==> src/rtl/mem_refill_arbiter.sv <==
// mem_refill_arbiter: sequences I/D-cache refill and victim write-back onto one memory port
// and raises the pipeline stall while a miss is outstanding.
module mem_refill_arbiter #(
    parameter int addr_size  = 32,
    parameter int line_words = 4,
    parameter int idx_w      = $clog2(line_words)
) (
    input  logic                 clk,
    input  logic                 rst,
    input  logic                 ic_miss,
    input  logic [addr_size-1:0] ic_addr,
    input  logic                 dc_miss,
    input  logic [addr_size-1:0] dc_addr,
    input  logic                 dc_dirty,
    input  logic [addr_size-1:0] dc_victim_addr,
    input  logic                 mem_ready,
    output logic                 mem_req,
    output logic                 mem_we,
    output logic [addr_size-1:0] mem_addr,
    output logic [idx_w-1:0]     word_idx,
    output logic                 ic_fill,
    output logic                 dc_fill,
    output logic                 dc_wb_rd,
    output logic                 stall
);
    typedef enum logic [2:0] {IDLE, DC_WB, DC_FILL, IC_FILL, DONE} state_t;

    localparam logic [addr_size-1:0] line_mask = ~addr_size'(4 * line_words - 1);

    state_t                 state_q, state_d;
    logic [idx_w-1:0]       word_idx_q, word_idx_d;
    logic [addr_size-1:0]   base_q, base_d, victim_q, victim_d;
    logic                   mem_req_q, mem_req_d, mem_we_q, mem_we_d;
    logic                   last;

    always_comb begin
        state_d    = state_q;
        word_idx_d = word_idx_q;
        base_d     = base_q;
        victim_d   = victim_q;
        last       = word_idx_q == idx_w'(line_words - 1);
        case (state_q)
            IDLE: begin
                if (dc_miss || ic_miss) begin
                    state_d  = dc_miss ? (dc_dirty ? DC_WB : DC_FILL) : IC_FILL;
                    base_d   = (dc_miss ? dc_addr : ic_addr) & line_mask;
                    victim_d = dc_victim_addr & line_mask;
                end
            end
            DONE: state_d = IDLE;
            default: begin
                // the index wraps to 0 on the last word because the line size is a power of two
                if (mem_ready) begin
                    word_idx_d = word_idx_q + idx_w'(1);
                    if (last)
                        state_d = state_q == DC_WB ? DC_FILL : DONE;
                end
            end
        endcase
        mem_req_d = state_d inside {DC_WB, DC_FILL, IC_FILL};
        mem_we_d  = state_d == DC_WB;
    end

    always_ff @(posedge clk) begin
        if (rst) begin
            state_q    <= IDLE;
            word_idx_q <= '0;
            base_q     <= '0;
            victim_q   <= '0;
            mem_req_q  <= 1'b0;
            mem_we_q   <= 1'b0;
        end else begin
            state_q    <= state_d;
            word_idx_q <= word_idx_d;
            base_q     <= base_d;
            victim_q   <= victim_d;
            mem_req_q  <= mem_req_d;
            mem_we_q   <= mem_we_d;
        end
    end

    assign mem_req  = mem_req_q;
    assign mem_we   = mem_we_q;
    assign word_idx = word_idx_q;
    assign mem_addr = (state_q == DC_WB ? victim_q : base_q)
                    + {{(addr_size - idx_w - 2){1'b0}}, word_idx_q, 2'b00};
    assign ic_fill  = (state_q == IC_FILL) && mem_ready;
    assign dc_fill  = (state_q == DC_FILL) && mem_ready;
    assign dc_wb_rd = state_q == DC_WB;
    assign stall    = ic_miss || dc_miss || (state_q != IDLE);
endmodule

==> config.mk <==
export PLATFORM = ihp-sg13g2
export DESIGN_NAME = mem_refill_arbiter
export DESIGN_NICKNAME = d
export VERILOG_FILES = /design/src/rtl/mem_refill_arbiter.sv
export SDC_FILE = /design/constraint.sdc
export NUM_CORES = 1
export LEC_CHECK = 0
export BUFFER_PORTS_ARGS = -buffer_cell sg13g2_buf_2
export CORE_ASPECT_RATIO = 0.5
export CORE_MARGIN = 20
export CORE_UTILIZATION = 41
export DETAILED_ROUTE_END_ITERATION = 7
export PLACE_DENSITY = 0.79
export SKIP_CTS_REPAIR_TIMING = 1
export SYNTH_ARGS = -nofsm -noshare
export SYNTH_HDL_FRONTEND = slang
export SYNTH_SLANG_ARGS = --single-unit
==> constraint.sdc <==
create_clock -name clk -period 1.1 [get_ports clk]
set_input_delay 0 -clock clk [delete_from_list [all_inputs] [get_ports clk]]
set_output_delay 0 -clock clk [all_outputs]
set_load 0.005 [all_outputs]
==> results of run 1 <==
through the flow:
stage	utilization (%)	total power, W	TNS (ns)	worst slack, ns	hold slack [ns]
after floorplan	-	0.00430	0	0.200	0.0668
after global placement	54.8	0.00477	0	0.0170	0.171
after detailed placement	54.8	0.00481	0	0.0287	0.172
after CTS	60.1	0.00781	-6.81	-0.294	-0.137
after global routing	66.5	0.00830	-7.00	-0.210	0.00121
final	66.5	0.00800	-3.75	-0.154	-0.000368
routing by layer:
layer   track usage [%]  vias to the layer above
Metal5                0                        -
Metal4                0                        0
Metal3             9.48                       75
Metal2             19.0                     1387
Metal1                -                     1705
worst min path at each step:
stage / from / end / slack [ns]
floorplan: ic_miss / stall / 0.07
global placement: dc_victim_addr[26] / victim_q[26] / 0.17
detailed placement: dc_victim_addr[17] / victim_q[17] / 0.17
CTS: dc_victim_addr[26] / victim_q[26] / -0.14
global route: ic_addr[21] / base_q[21] / 0.001
finish: ic_addr[21] / base_q[21] / -0.0004
synth_stat cells, drive strengths merged, types with 2 or more instances:
library cell  count
nand2b            3
nor2b             3
dfrbpq           63
xor2              2
and3              2
mux2             57
a21oi            29
nor2             63
nand2            60
nor3             30
buf              29
cell type report:
cell class	instances	area [um2]
fillers	670	4780
flip-flops and latches	63	3090
multi-input cells	256	2690
repair buffers	225	2460
clock buffers	17	749
tie cells	65	472
clock inverters	1	5.44
kinds of logic (layout without fill, tap and decap cells):
group / Yosys count / in the layout / synth area share (%)
buf+inv: 29 / 243 / 4.91
compound gates: 31 / 31 / 4.73
simple gates: 166 / 166 / 21.6
xor+xnor: 2 / 2 / 0.479
flops: 63 / 63 / 50.9
mux: 57 / 57 / 17.1
other cells: 2 / 65 / 0.240
worst max-delay path, cell delays in order, from the launching register on:
cell and delay (ns):
dfrbpq_2 0.19, nand2b_1 0.13, nor2_2 0.18, buf_8 0.13, buf_2 0.09, mux2_1 0.16, buf_2 0.08
sequential cells by signal, indices dropped and copies added (netlist names):
name and count:
base_q 28, victim_q 28, state_q 3, word_idx 2, mem_req 1, mem_we 1
where the power goes:
| group | total [W] | switching, W | internal [W] |
|---|---|---|---|
| registers | 0.00356 | 0.0000950 | 0.00347 |
| logic | 0.00147 | 0.000629 | 0.000837 |
| clock network | 0.00297 | 0.000801 | 0.00217 |
| total | 0.00800 | 0.00152 | 0.00648 |
==> flow_summary_export.csv, run 1 <==
group,metric,value,unit
sta,worstMarginPinSlew,0.204,ns
route,totalWireLength,15000,um
critical_path,endpoint,"mem_addr[23]",
sta,drv_slew,0,
sta,period_share,114,%
yosys,synth_top_cell_by_area,"dfrbpq_1",
critical_path,worstPathArrival,1.25,ns
yosys,syn_area,6060,um2
cells_and_area,insertedDiodeCount,0,
route,final_antenna_net_count,0,
clocking,h-tree-depth,4,
critical_path,worstPathMaxFanout,4,
placement,place_area,7810,um2
critical_path,reg2reg_depth,8,
route,post_drt_wl_per_cell,23.9,um
placement,post-dp-hpwl,11000,um
floorplan,io_pins,142,
status,violations,"hold timing, fanout limit, setup timing",
floorplan,initial_utilization,42.5,%
cells_and_area,nets,730,
placement,place_congestion,0.539,
clocking,cts_tree,"done",
sta,fin_crit,1.25,ns
placement,placedCellCount,558,
yosys,synth.top_cell.area_share,50.9,%
status,status,"finished, violations left",
pwr,peakVddDrop,8.32,mV
cells_and_area,final_cell_mix,"buf_2, tiehi, dfrbpq_1, nand2_1, nor2_1",
clocking,cts_buffers,17,
global_routing,grt_pass1_vias,3049,
floorplan,nWellTaps,0,
clocking,cts.path.max_buffers,2,
global_routing,overflow,0,
pwr,p_leak,383,nW
yosys,netlist_instances,350,
critical_path,critPathLaunch,"state_q[2]",
pwr,pwr_density_cell,845,nW/um2
job,cap_violations,0,
clocking,cts_root_buffer,"buf_8",
sta,holdWs,-0.000368,ns
clocking,cts_sinks,63,
yosys,yosys_warnings,1,
route,drt_iter0_markers,135,
sta,fanout_violations,1,
sta,fmax,798,MHz
cells_and_area,layout-drive-gt1-share,29.3,%
critical_path,rr_endpoint,"victim_q[7]",
yosys,synth_area_per_cell,17.3,um2
clocking,clkLatencyLatePin,0.29,ns
sta,skew,0.00275,ns
cells_and_area,fin_cells,627,
floorplan,dieHeight,126,um
sta,worst_slack,-0.154,ns
cells_and_area,area_delta_synth_final,56.3,%
critical_path,end_kind,"output pin",
critical_path,reg2reg_slack,-0.02,ns
hold_path,worst_hold_path_type,"primary input to register",
floorplan,die_w,212,um
route,dr.pass1.iters,4,
global_routing,grt_max_degree,17,
route,viasPerCell,5.05,
route,vias,3167,
floorplan,coreArea,14300,um2
critical_path,crit_type,"register to output pin",
critical_path,cp-start-kind,"register",
cells_and_area,design_area,9470,um2
route,drt-metal2-wl,9170,um
sta,relSlewSlack,91.9,%
placement,port_buffers,127,
route,metal3WireLength,5220,um
critical_path,reg2reg_from,"state_q[0]",
yosys,synth_ff_type,"dfrbpq_1",
yosys,synthTopCellsByArea,"dfrbpq_1, mux2_1, nor2_1",
route,highest_layer,"Metal4",
floorplan,dieArea,26700,um2
sta,rsz0062_at_grt,"yes",
cells_and_area,layout_commonest_cell,"buf_2",
sta,hold_viol,1,
hold_path,whs_path_depth,4,
yosys,synth_seq_cells,63,
yosys,yosysSeqAreaShare,50.9,%
global_routing,grt_pass1_wl,20400,um
global_routing,antenna_found_initial,0,
route,drc_errors,0,
sta,setup_violations,35,
global_routing,grt_usage,6.81,%
yosys,synth_cell_type_count,25,
floorplan,rows,22,
clocking,path_clk_slew,0.03,ns
critical_path,cp.required,1.10,ns
route,dr_wl_metal4,572,um
(Power assumes the default switching activity.)
==> inputs of run 2 (changes only) <==
--- a/constraint.sdc
+++ b/constraint.sdc
@@ -3,2 +3,2 @@
 set_output_delay 0 -clock clk [all_outputs]
-set_load 0.005 [all_outputs]
+set_load 0.05 [all_outputs]
==> run 2 against run 1 <==
Net effect: cell count down 1.4%; wire length fell by 4.0%; largest power group unchanged; clock-buffer cell count unchanged; the run ends with fanout limit, setup timing unresolved; hold slack gained 0.0027 ns; fmax increased by 6.0%; die area stayed put; combinational power rose by 27%; flip-flop and latch count stayed put; clock skew grew 0.0036 ns.
==> flow_summary_export.csv, run 2 (synthesis results as in run 1) <==
group,metric,value,unit
status,status,"finished, violations left",
status,violations,"fanout limit, setup timing",
clocking,cts_root_buffer,"buf_8",
floorplan,io_pins,142,
global_routing,grt_pass1_wl,20400,um
cells_and_area,layout-drive-gt1-share,28.3,%
global_routing,grt_usage,6.78,%
pwr,p_comb_share,22.2,%
pwr,intPower,0.00652,W
cells_and_area,reg_top3,"base_q x28, victim_q x28, state_q x3",
floorplan,coreArea,14300,um2
clocking,cts_buffers,17,
cells_and_area,nets,721,
floorplan,nWellTaps,0,
global_routing,grt_pass1_vias,3117,
cells_and_area,final_cell_mix,"buf_2, tiehi, nor2_1, dfrbpq_1, nand2_1",
pwr,peakVddDrop,16.4,mV
sta,setup_violations,25,
global_routing,overflow,0,
route,viasPerCell,5.04,
sta,rsz0062_at_grt,"yes",
global_routing,antenna_found_initial,0,
sta,fin_crit,1.18,ns
clocking,cts_sinks,63,
route,totalWireLength,14400,um
placement,place_ws,0.0490,ns
cells_and_area,layout_commonest_cell,"buf_2",
pwr,p_sw,0.00187,W
floorplan,dieHeight,126,um
cells_and_area,area_delta_synth_final,56.8,%
critical_path,end_kind,"output pin",
pwr,p_leak,385,nW
pwr,pwr_density_cell,884,nW/um2
route,dr.pass1.iters,4,
floorplan,rows,22,
clocking,path_clk_slew,0.03,ns
sta,fanout_violations,1,
critical_path,reg2reg_depth,7,
pwr,swShare,22.2,%
sta,hold_viol,0,
sta,drv_slew,0,
placement,place_area,7790,um2
cells_and_area,insertedDiodeCount,0,
sta,skew,0.00635,ns
clocking,cts.path.max_buffers,2,
route,final_antenna_net_count,0,
pwr,clock_power_share,35.3,%
placement,placedCellCount,557,
sta,fmax,846,MHz
sta,fin_tns_setup,-1.50,ns
critical_path,cp-start-kind,"register",
clocking,cts_tree,"done",
sta,worstMarginPinSlew,0.186,ns
job,cap_violations,0,
global_routing,grt_max_degree,17,
clocking,clkLatencyLatePin,0.29,ns
critical_path,cp.required,1.10,ns
cells_and_area,design_area,9500,um2
cells_and_area,fin_cells,618,
critical_path,worstPathArrival,1.18,ns
clocking,h-tree-depth,4,
pwr,power.total,0.00839,W
hold_path,worst_hold_path_type,"primary input to register",
pwr,p_seq_share,42.5,%
floorplan,dieArea,26700,um2
placement,place_congestion,0.540,
floorplan,die_w,212,um
sta,relSlewSlack,92.6,%
route,drt_iter0_markers,137,
floorplan,initial_utilization,42.5,%
route,vias,3117,
route,post_drt_wl_per_cell,23.2,um
placement,post-dp-hpwl,10900,um
hold_path,whs_path_depth,4,
placement,port_buffers,127,
sta,period_share,108,%
critical_path,crit_type,"register to output pin",
route,drc_errors,0,
critical_path,worstPathMaxFanout,5,
sta,worst_slack,-0.0825,ns
-- run 2: power by group through the flow --
stage               combinational [W]  sequential, W  clock (W)
floorplan                     0.00108        0.00358          0
global placement              0.00155        0.00358          0
detailed placement            0.00156        0.00359          0
CTS                           0.00157        0.00356    0.00300
global route                  0.00199        0.00358    0.00309
finish                        0.00186        0.00357    0.00296
-- run 2: final cells by class --
cell class	count	area (um2)
Fill cell	663	4750
Clock inverter	1	5.44
Timing Repair Buffer	216	2510
Tie cell	65	472
Sequential cell	63	3090
Clock buffer	17	749
Multi-Input combinational cell	256	2670
-- run 2: final timing paths --
kind | slack (ns) | startpoint | to
max | -0.08 | state_q[2] | mem_addr[5]
min | 0.002 | dc_addr[14] | base_q[14]
max reg2reg | 0.06 | state_q[2] | victim_q[5]
min reg2reg | 0.29 | victim_q[23] | victim_q[23]
-- run 2: critical path, stage by stage, from the launching register on --
cell and delay, ns:
dfrbpq_2 0.19, nand2b_2 0.12, nor2_2 0.11, buf_8 0.11
buf_2 0.09, mux2_1 0.16, buf_4 0.11
-- run 2: metal layers --
layer,up-vias,wire [um],global-route usage [%]
Metal5,-,0,0
Metal4,0,227,0
Metal3,44,5210,9.56
Metal2,1387,8930,18.8
Metal1,1686,-,-
-- run 2: stage by stage --
stage | hold WS, ns | utilization (%)
5_1_grt | 0.000597 | 66.6
2_1_floorplan | 0.106 | -
3_3_place_gp | 0.171 | 54.6
6_report | 0.00238 | 66.6
4_1_cts | -0.133 | 59.9
3_5_place_dp | 0.176 | 54.6
==> inputs of run 3 (changes only) <==
--- a/config.mk
+++ b/config.mk
@@ -7,2 +7,3 @@
 export LEC_CHECK = 0
+export ABC_AREA = 1
 export BUFFER_PORTS_ARGS = -buffer_cell sg13g2_buf_2
@@ -10,5 +11,5 @@
 export CORE_MARGIN = 20
-export CORE_UTILIZATION = 41
+export CORE_UTILIZATION = 50
 export DETAILED_ROUTE_END_ITERATION = 7
-export PLACE_DENSITY = 0.79
+export PLACE_DENSITY = 0.91
 export SKIP_CTS_REPAIR_TIMING = 1
--- a/constraint.sdc
+++ b/constraint.sdc
@@ -3,2 +3,2 @@
 set_output_delay 0 -clock clk [all_outputs]
-set_load 0.05 [all_outputs]
+set_load 0.005 [all_outputs]
==> run 3 against run 2 <==
Net effect: the flow now stops in global routing (5_1_grt); area after synthesis down 0.15%; synthesized cell count up 14%.
==> flow_summary_export.csv, run 3 <==
group,metric,value,unit
clocking,cts_sinks,63,
yosys,yosysSeqAreaShare,51.0,%
yosys,synth_common_cells,"a21oi_1, dfrbpq_1, o21ai_1",
yosys,synth_ff_type,"dfrbpq_1",
yosys,syn_area,6050,um2
yosys,synth_area_per_cell,15.1,um2
floorplan,die_w,196,um
status,status,"aborted with a tool error",
floorplan,rows,19,
status,error,"[ERROR DPL-0033] detailed placement checks failed during check placement.",
yosys,synth_top_cell_by_area,"dfrbpq_1",
placement,port_buffers,127,
yosys,synth_seq_cells,63,
yosys,netlist_instances,400,
sta,endpoint_type,"top-level output",
floorplan,dieHeight,118,um
clocking,cts_buffers,17,
placement,place_congestion,0.570,
floorplan,initial_utilization,54.3,%
yosys,synth_cell_type_count,22,
sta,worst_endpoint,"mem_addr[25]",
clocking,cts_root_buffer,"buf_8",
placement,post-dp-hpwl,12300,um
status,haltStage,"global routing (5_1_grt)",
global_routing,grt_max_degree,17,
global_routing,antenna_found_initial,0,
yosys,synth.top_cell.area_share,51.0,%
clocking,h-tree-depth,4,
yosys,synthTopCellsByArea,"dfrbpq_1, a21oi_1, o21ai_1",
yosys,yosysMostFrequentCell,"a21oi_1",
floorplan,io_pins,142,
yosys,yosys_warnings,1,
clocking,cts.path.max_buffers,2,
-- run 3: cell families after synthesis --
kind of cell	Yosys count	synth area share, %
buffers and inverters	69	9.75
AO/OA/AOI/OAI	172	25.8
XOR/XNOR	1	0.240
AND/OR/NAND/NOR	93	13.0
other	2	0.240
flip-flops	63	51.0
-- run 3: metrics by stage --
step           setup WS (ns)  std cells  hold slack (ns)  utilization, %  instance area [um2]
2_1_floorplan          0.247        463           0.0527               -                 6510
3_3_place_gp          0.0905        615            0.159            69.6                 7750
3_5_place_dp          0.0457        615            0.168            69.6                 7750
4_1_cts               -0.287        633           -0.146            76.4                 8510
==> inputs of run 4 (changes only) <==
Settings changed: CORE_ASPECT_RATIO 0.5 to default, CORE_UTILIZATION 50 to 40, PLACE_DENSITY 0.91 to default, PLACE_DENSITY_LB_ADDON from default to 0.15.
==> run 4 against run 3 <==
Net effect: the flow now finishes, with violations (fanout limit, setup timing); area after synthesis stayed put; synthesized cell count stayed put.
==> flow_summary_export.csv, run 4 <==
group,metric,value,unit
status,status,"finished, violations left",
status,violations,"fanout limit, setup timing",
cells_and_area,utilization,71.5,%
sta,period_share,109,%
global_routing,overflow,0,
critical_path,cp-start-kind,"register",
route,metal3WireLength,6430,um
yosys,syn_area,6050,um2
sta,skew,0.00178,ns
sta,drv_slew,0,
route,totalWireLength,15600,um
cells_and_area,layout-drive-gt1-share,31.3,%
cells_and_area,final_cell_mix,"buf_2, a21oi_1, dlygate4sd3_1, tiehi, dfrbpq_1",
route,drt-metal2-wl,8850,um
clocking,cts_buffers,17,
yosys,synth.top_cell.area_share,51.0,%
pwr,p_leak,356,nW
critical_path,worstPathMaxFanout,7,
yosys,synth_top_cell_by_area,"dfrbpq_1",
critical_path,rr_endpoint,"base_q[26]",
route,drt_iter0_markers,152,
sta,rsz0062_at_grt,"yes",
floorplan,die_w,163,um
critical_path,end_kind,"output pin",
critical_path,worstPathArrival,1.20,ns
global_routing,antenna_found_initial,0,
yosys,synth_seq_cells,63,
cells_and_area,insertedDiodeCount,0,
floorplan,dieHeight,163,um
clocking,cts_sinks,63,
yosys,netlist_instances,400,
cells_and_area,layout_commonest_cell,"buf_2",
critical_path,reg2reg_depth,9,
clocking,cts_root_buffer,"buf_4",
sta,fin_crit,1.20,ns
route,dr_wl_metal4,281,um
route,drc_errors,0,
yosys,synth_cell_type_count,22,
global_routing,grt_pass1_wl,19900,um
yosys,synth_area_per_cell,15.1,um2
sta,holdWs,0.0376,ns
sta,worst_slack,-0.0956,ns
clocking,path_clk_slew,0.03,ns
floorplan,io_pins,142,
yosys,synth_ff_type,"dfrbpq_1",
floorplan,dieArea,26600,um2
critical_path,crit_type,"register to output pin",
floorplan,rows,31,
floorplan,initial_utilization,42.2,%
sta,relSlewSlack,92.1,%
yosys,yosys_warnings,1,
hold_path,whs_path_depth,5,
route,post_drt_wl_per_cell,21.2,um
global_routing,grt_max_degree,17,
yosys,synth_common_cells,"a21oi_1, dfrbpq_1, o21ai_1",
route,vias,3605,
global_routing,grt_pass1_vias,3143,
cells_and_area,nets,839,
floorplan,coreArea,14300,um2
placement,place_congestion,0.555,
route,dr.pass1.iters,4,
placement,place_ws,0.0626,ns
placement,port_buffers,127,
cells_and_area,area_delta_synth_final,69.6,%
pwr,peakVddDrop,11.2,mV
sta,setup_violations,27,
critical_path,cp.required,1.10,ns
route,final_antenna_net_count,0,
hold_path,worst_hold_path_type,"primary input to register",
job,cap_violations,0,
sta,fmax,836,MHz
sta,worstMarginPinSlew,0.197,ns
hold_path,whs_endpoint,"state_q[0]",
route,viasPerCell,4.90,
clocking,clkLatencyLatePin,0.33,ns
clocking,cts_tree,"done",
floorplan,nWellTaps,0,
sta,fanout_violations,1,
cells_and_area,reg_top3,"base_q x28, victim_q x28, state_q x3",
placement,post-dp-hpwl,11100,um
clocking,h-tree-depth,4,
clocking,cts.path.max_buffers,2,
hold_path,min_from,"ic_miss",
yosys,yosysMostFrequentCell,"a21oi_1",
sta,hold_viol,0,
yosys,yosysSeqAreaShare,51.0,%
pwr,pwr_density_cell,676,nW/um2
global_routing,grt_usage,6.80,%
yosys,synthTopCellsByArea,"dfrbpq_1, a21oi_1, o21ai_1",
critical_path,reg2reg_slack,0.02,ns
critical_path,reg2reg_from,"state_q[0]",
run 4: cell counts after synthesis:
Identical to the previous run, type by type.
run 4: final cells by class:
class	instances	area, um2
flip-flops and latches	63	3090
clock buffers	17	392
multi-input cells	266	2530
repair buffers	289	3570
fillers	643	4090
tie cells	65	472
inverters	35	196
clock inverters	1	5.44
run 4: through the flow:
step	setup TNS, ns	cell area (um2)	cells	power, W
4_1_cts	-6.43	8220	632	0.00646
5_1_grt	-4.37	10300	736	0.00723
6_report	-1.39	10300	736	0.00693
2_1_floorplan	0	6510	463	0.00423
3_5_place_dp	0	7820	614	0.00473
3_3_place_gp	0	7820	614	0.00470
run 4: cell families after synthesis:
family                    share of synthesized area (%)
AOI/OAI and AO/OA                                  25.8
DFF                                                51.0
other                                             0.240
buffers and inverters                              9.75
xor gates and xnor gates                          0.240
and+or+nand+nor                                    13.0
run 4: worst max path at each step:
stage / startpoint / endpoint
2_1_floorplan: state_q[1] / base_q[19]
3_3_place_gp: state_q[0] / mem_addr[13]
3_5_place_dp: state_q[0] / mem_addr[13]
4_1_cts: state_q[0] / mem_addr[13]
5_1_grt: state_q[0] / mem_addr[19]
6_report: state_q[0] / mem_addr[19]
run 4: worst max-delay path: stages (launching register included):
cell	delay (ns)
dfrbpq_2	0.21
inv_4	0.03
nor3_2	0.11
buf_2	0.14
buf_8	0.11
buf_2	0.10
a21oi_1	0.07
buf_2	0.10
run 4: power by group:
part	switching (W)	internal, W	total [W]
combinational	0.000725	0.000916	0.00164
clock	0.000624	0.00110	0.00172
sequential	0.0000865	0.00348	0.00357
run 4: routing by layer:
| metal | vias to the layer above | part of all wire [%] | GRT usage (%) |
|---|---|---|---|
| Metal5 | - | 0 | 0 |
| Metal4 | 0 | 1.8 | 0 |
| Metal3 | 55 | 41 | 11.3 |
| Metal2 | 1550 | 57 | 16.4 |
| Metal1 | 2000 | - | - |
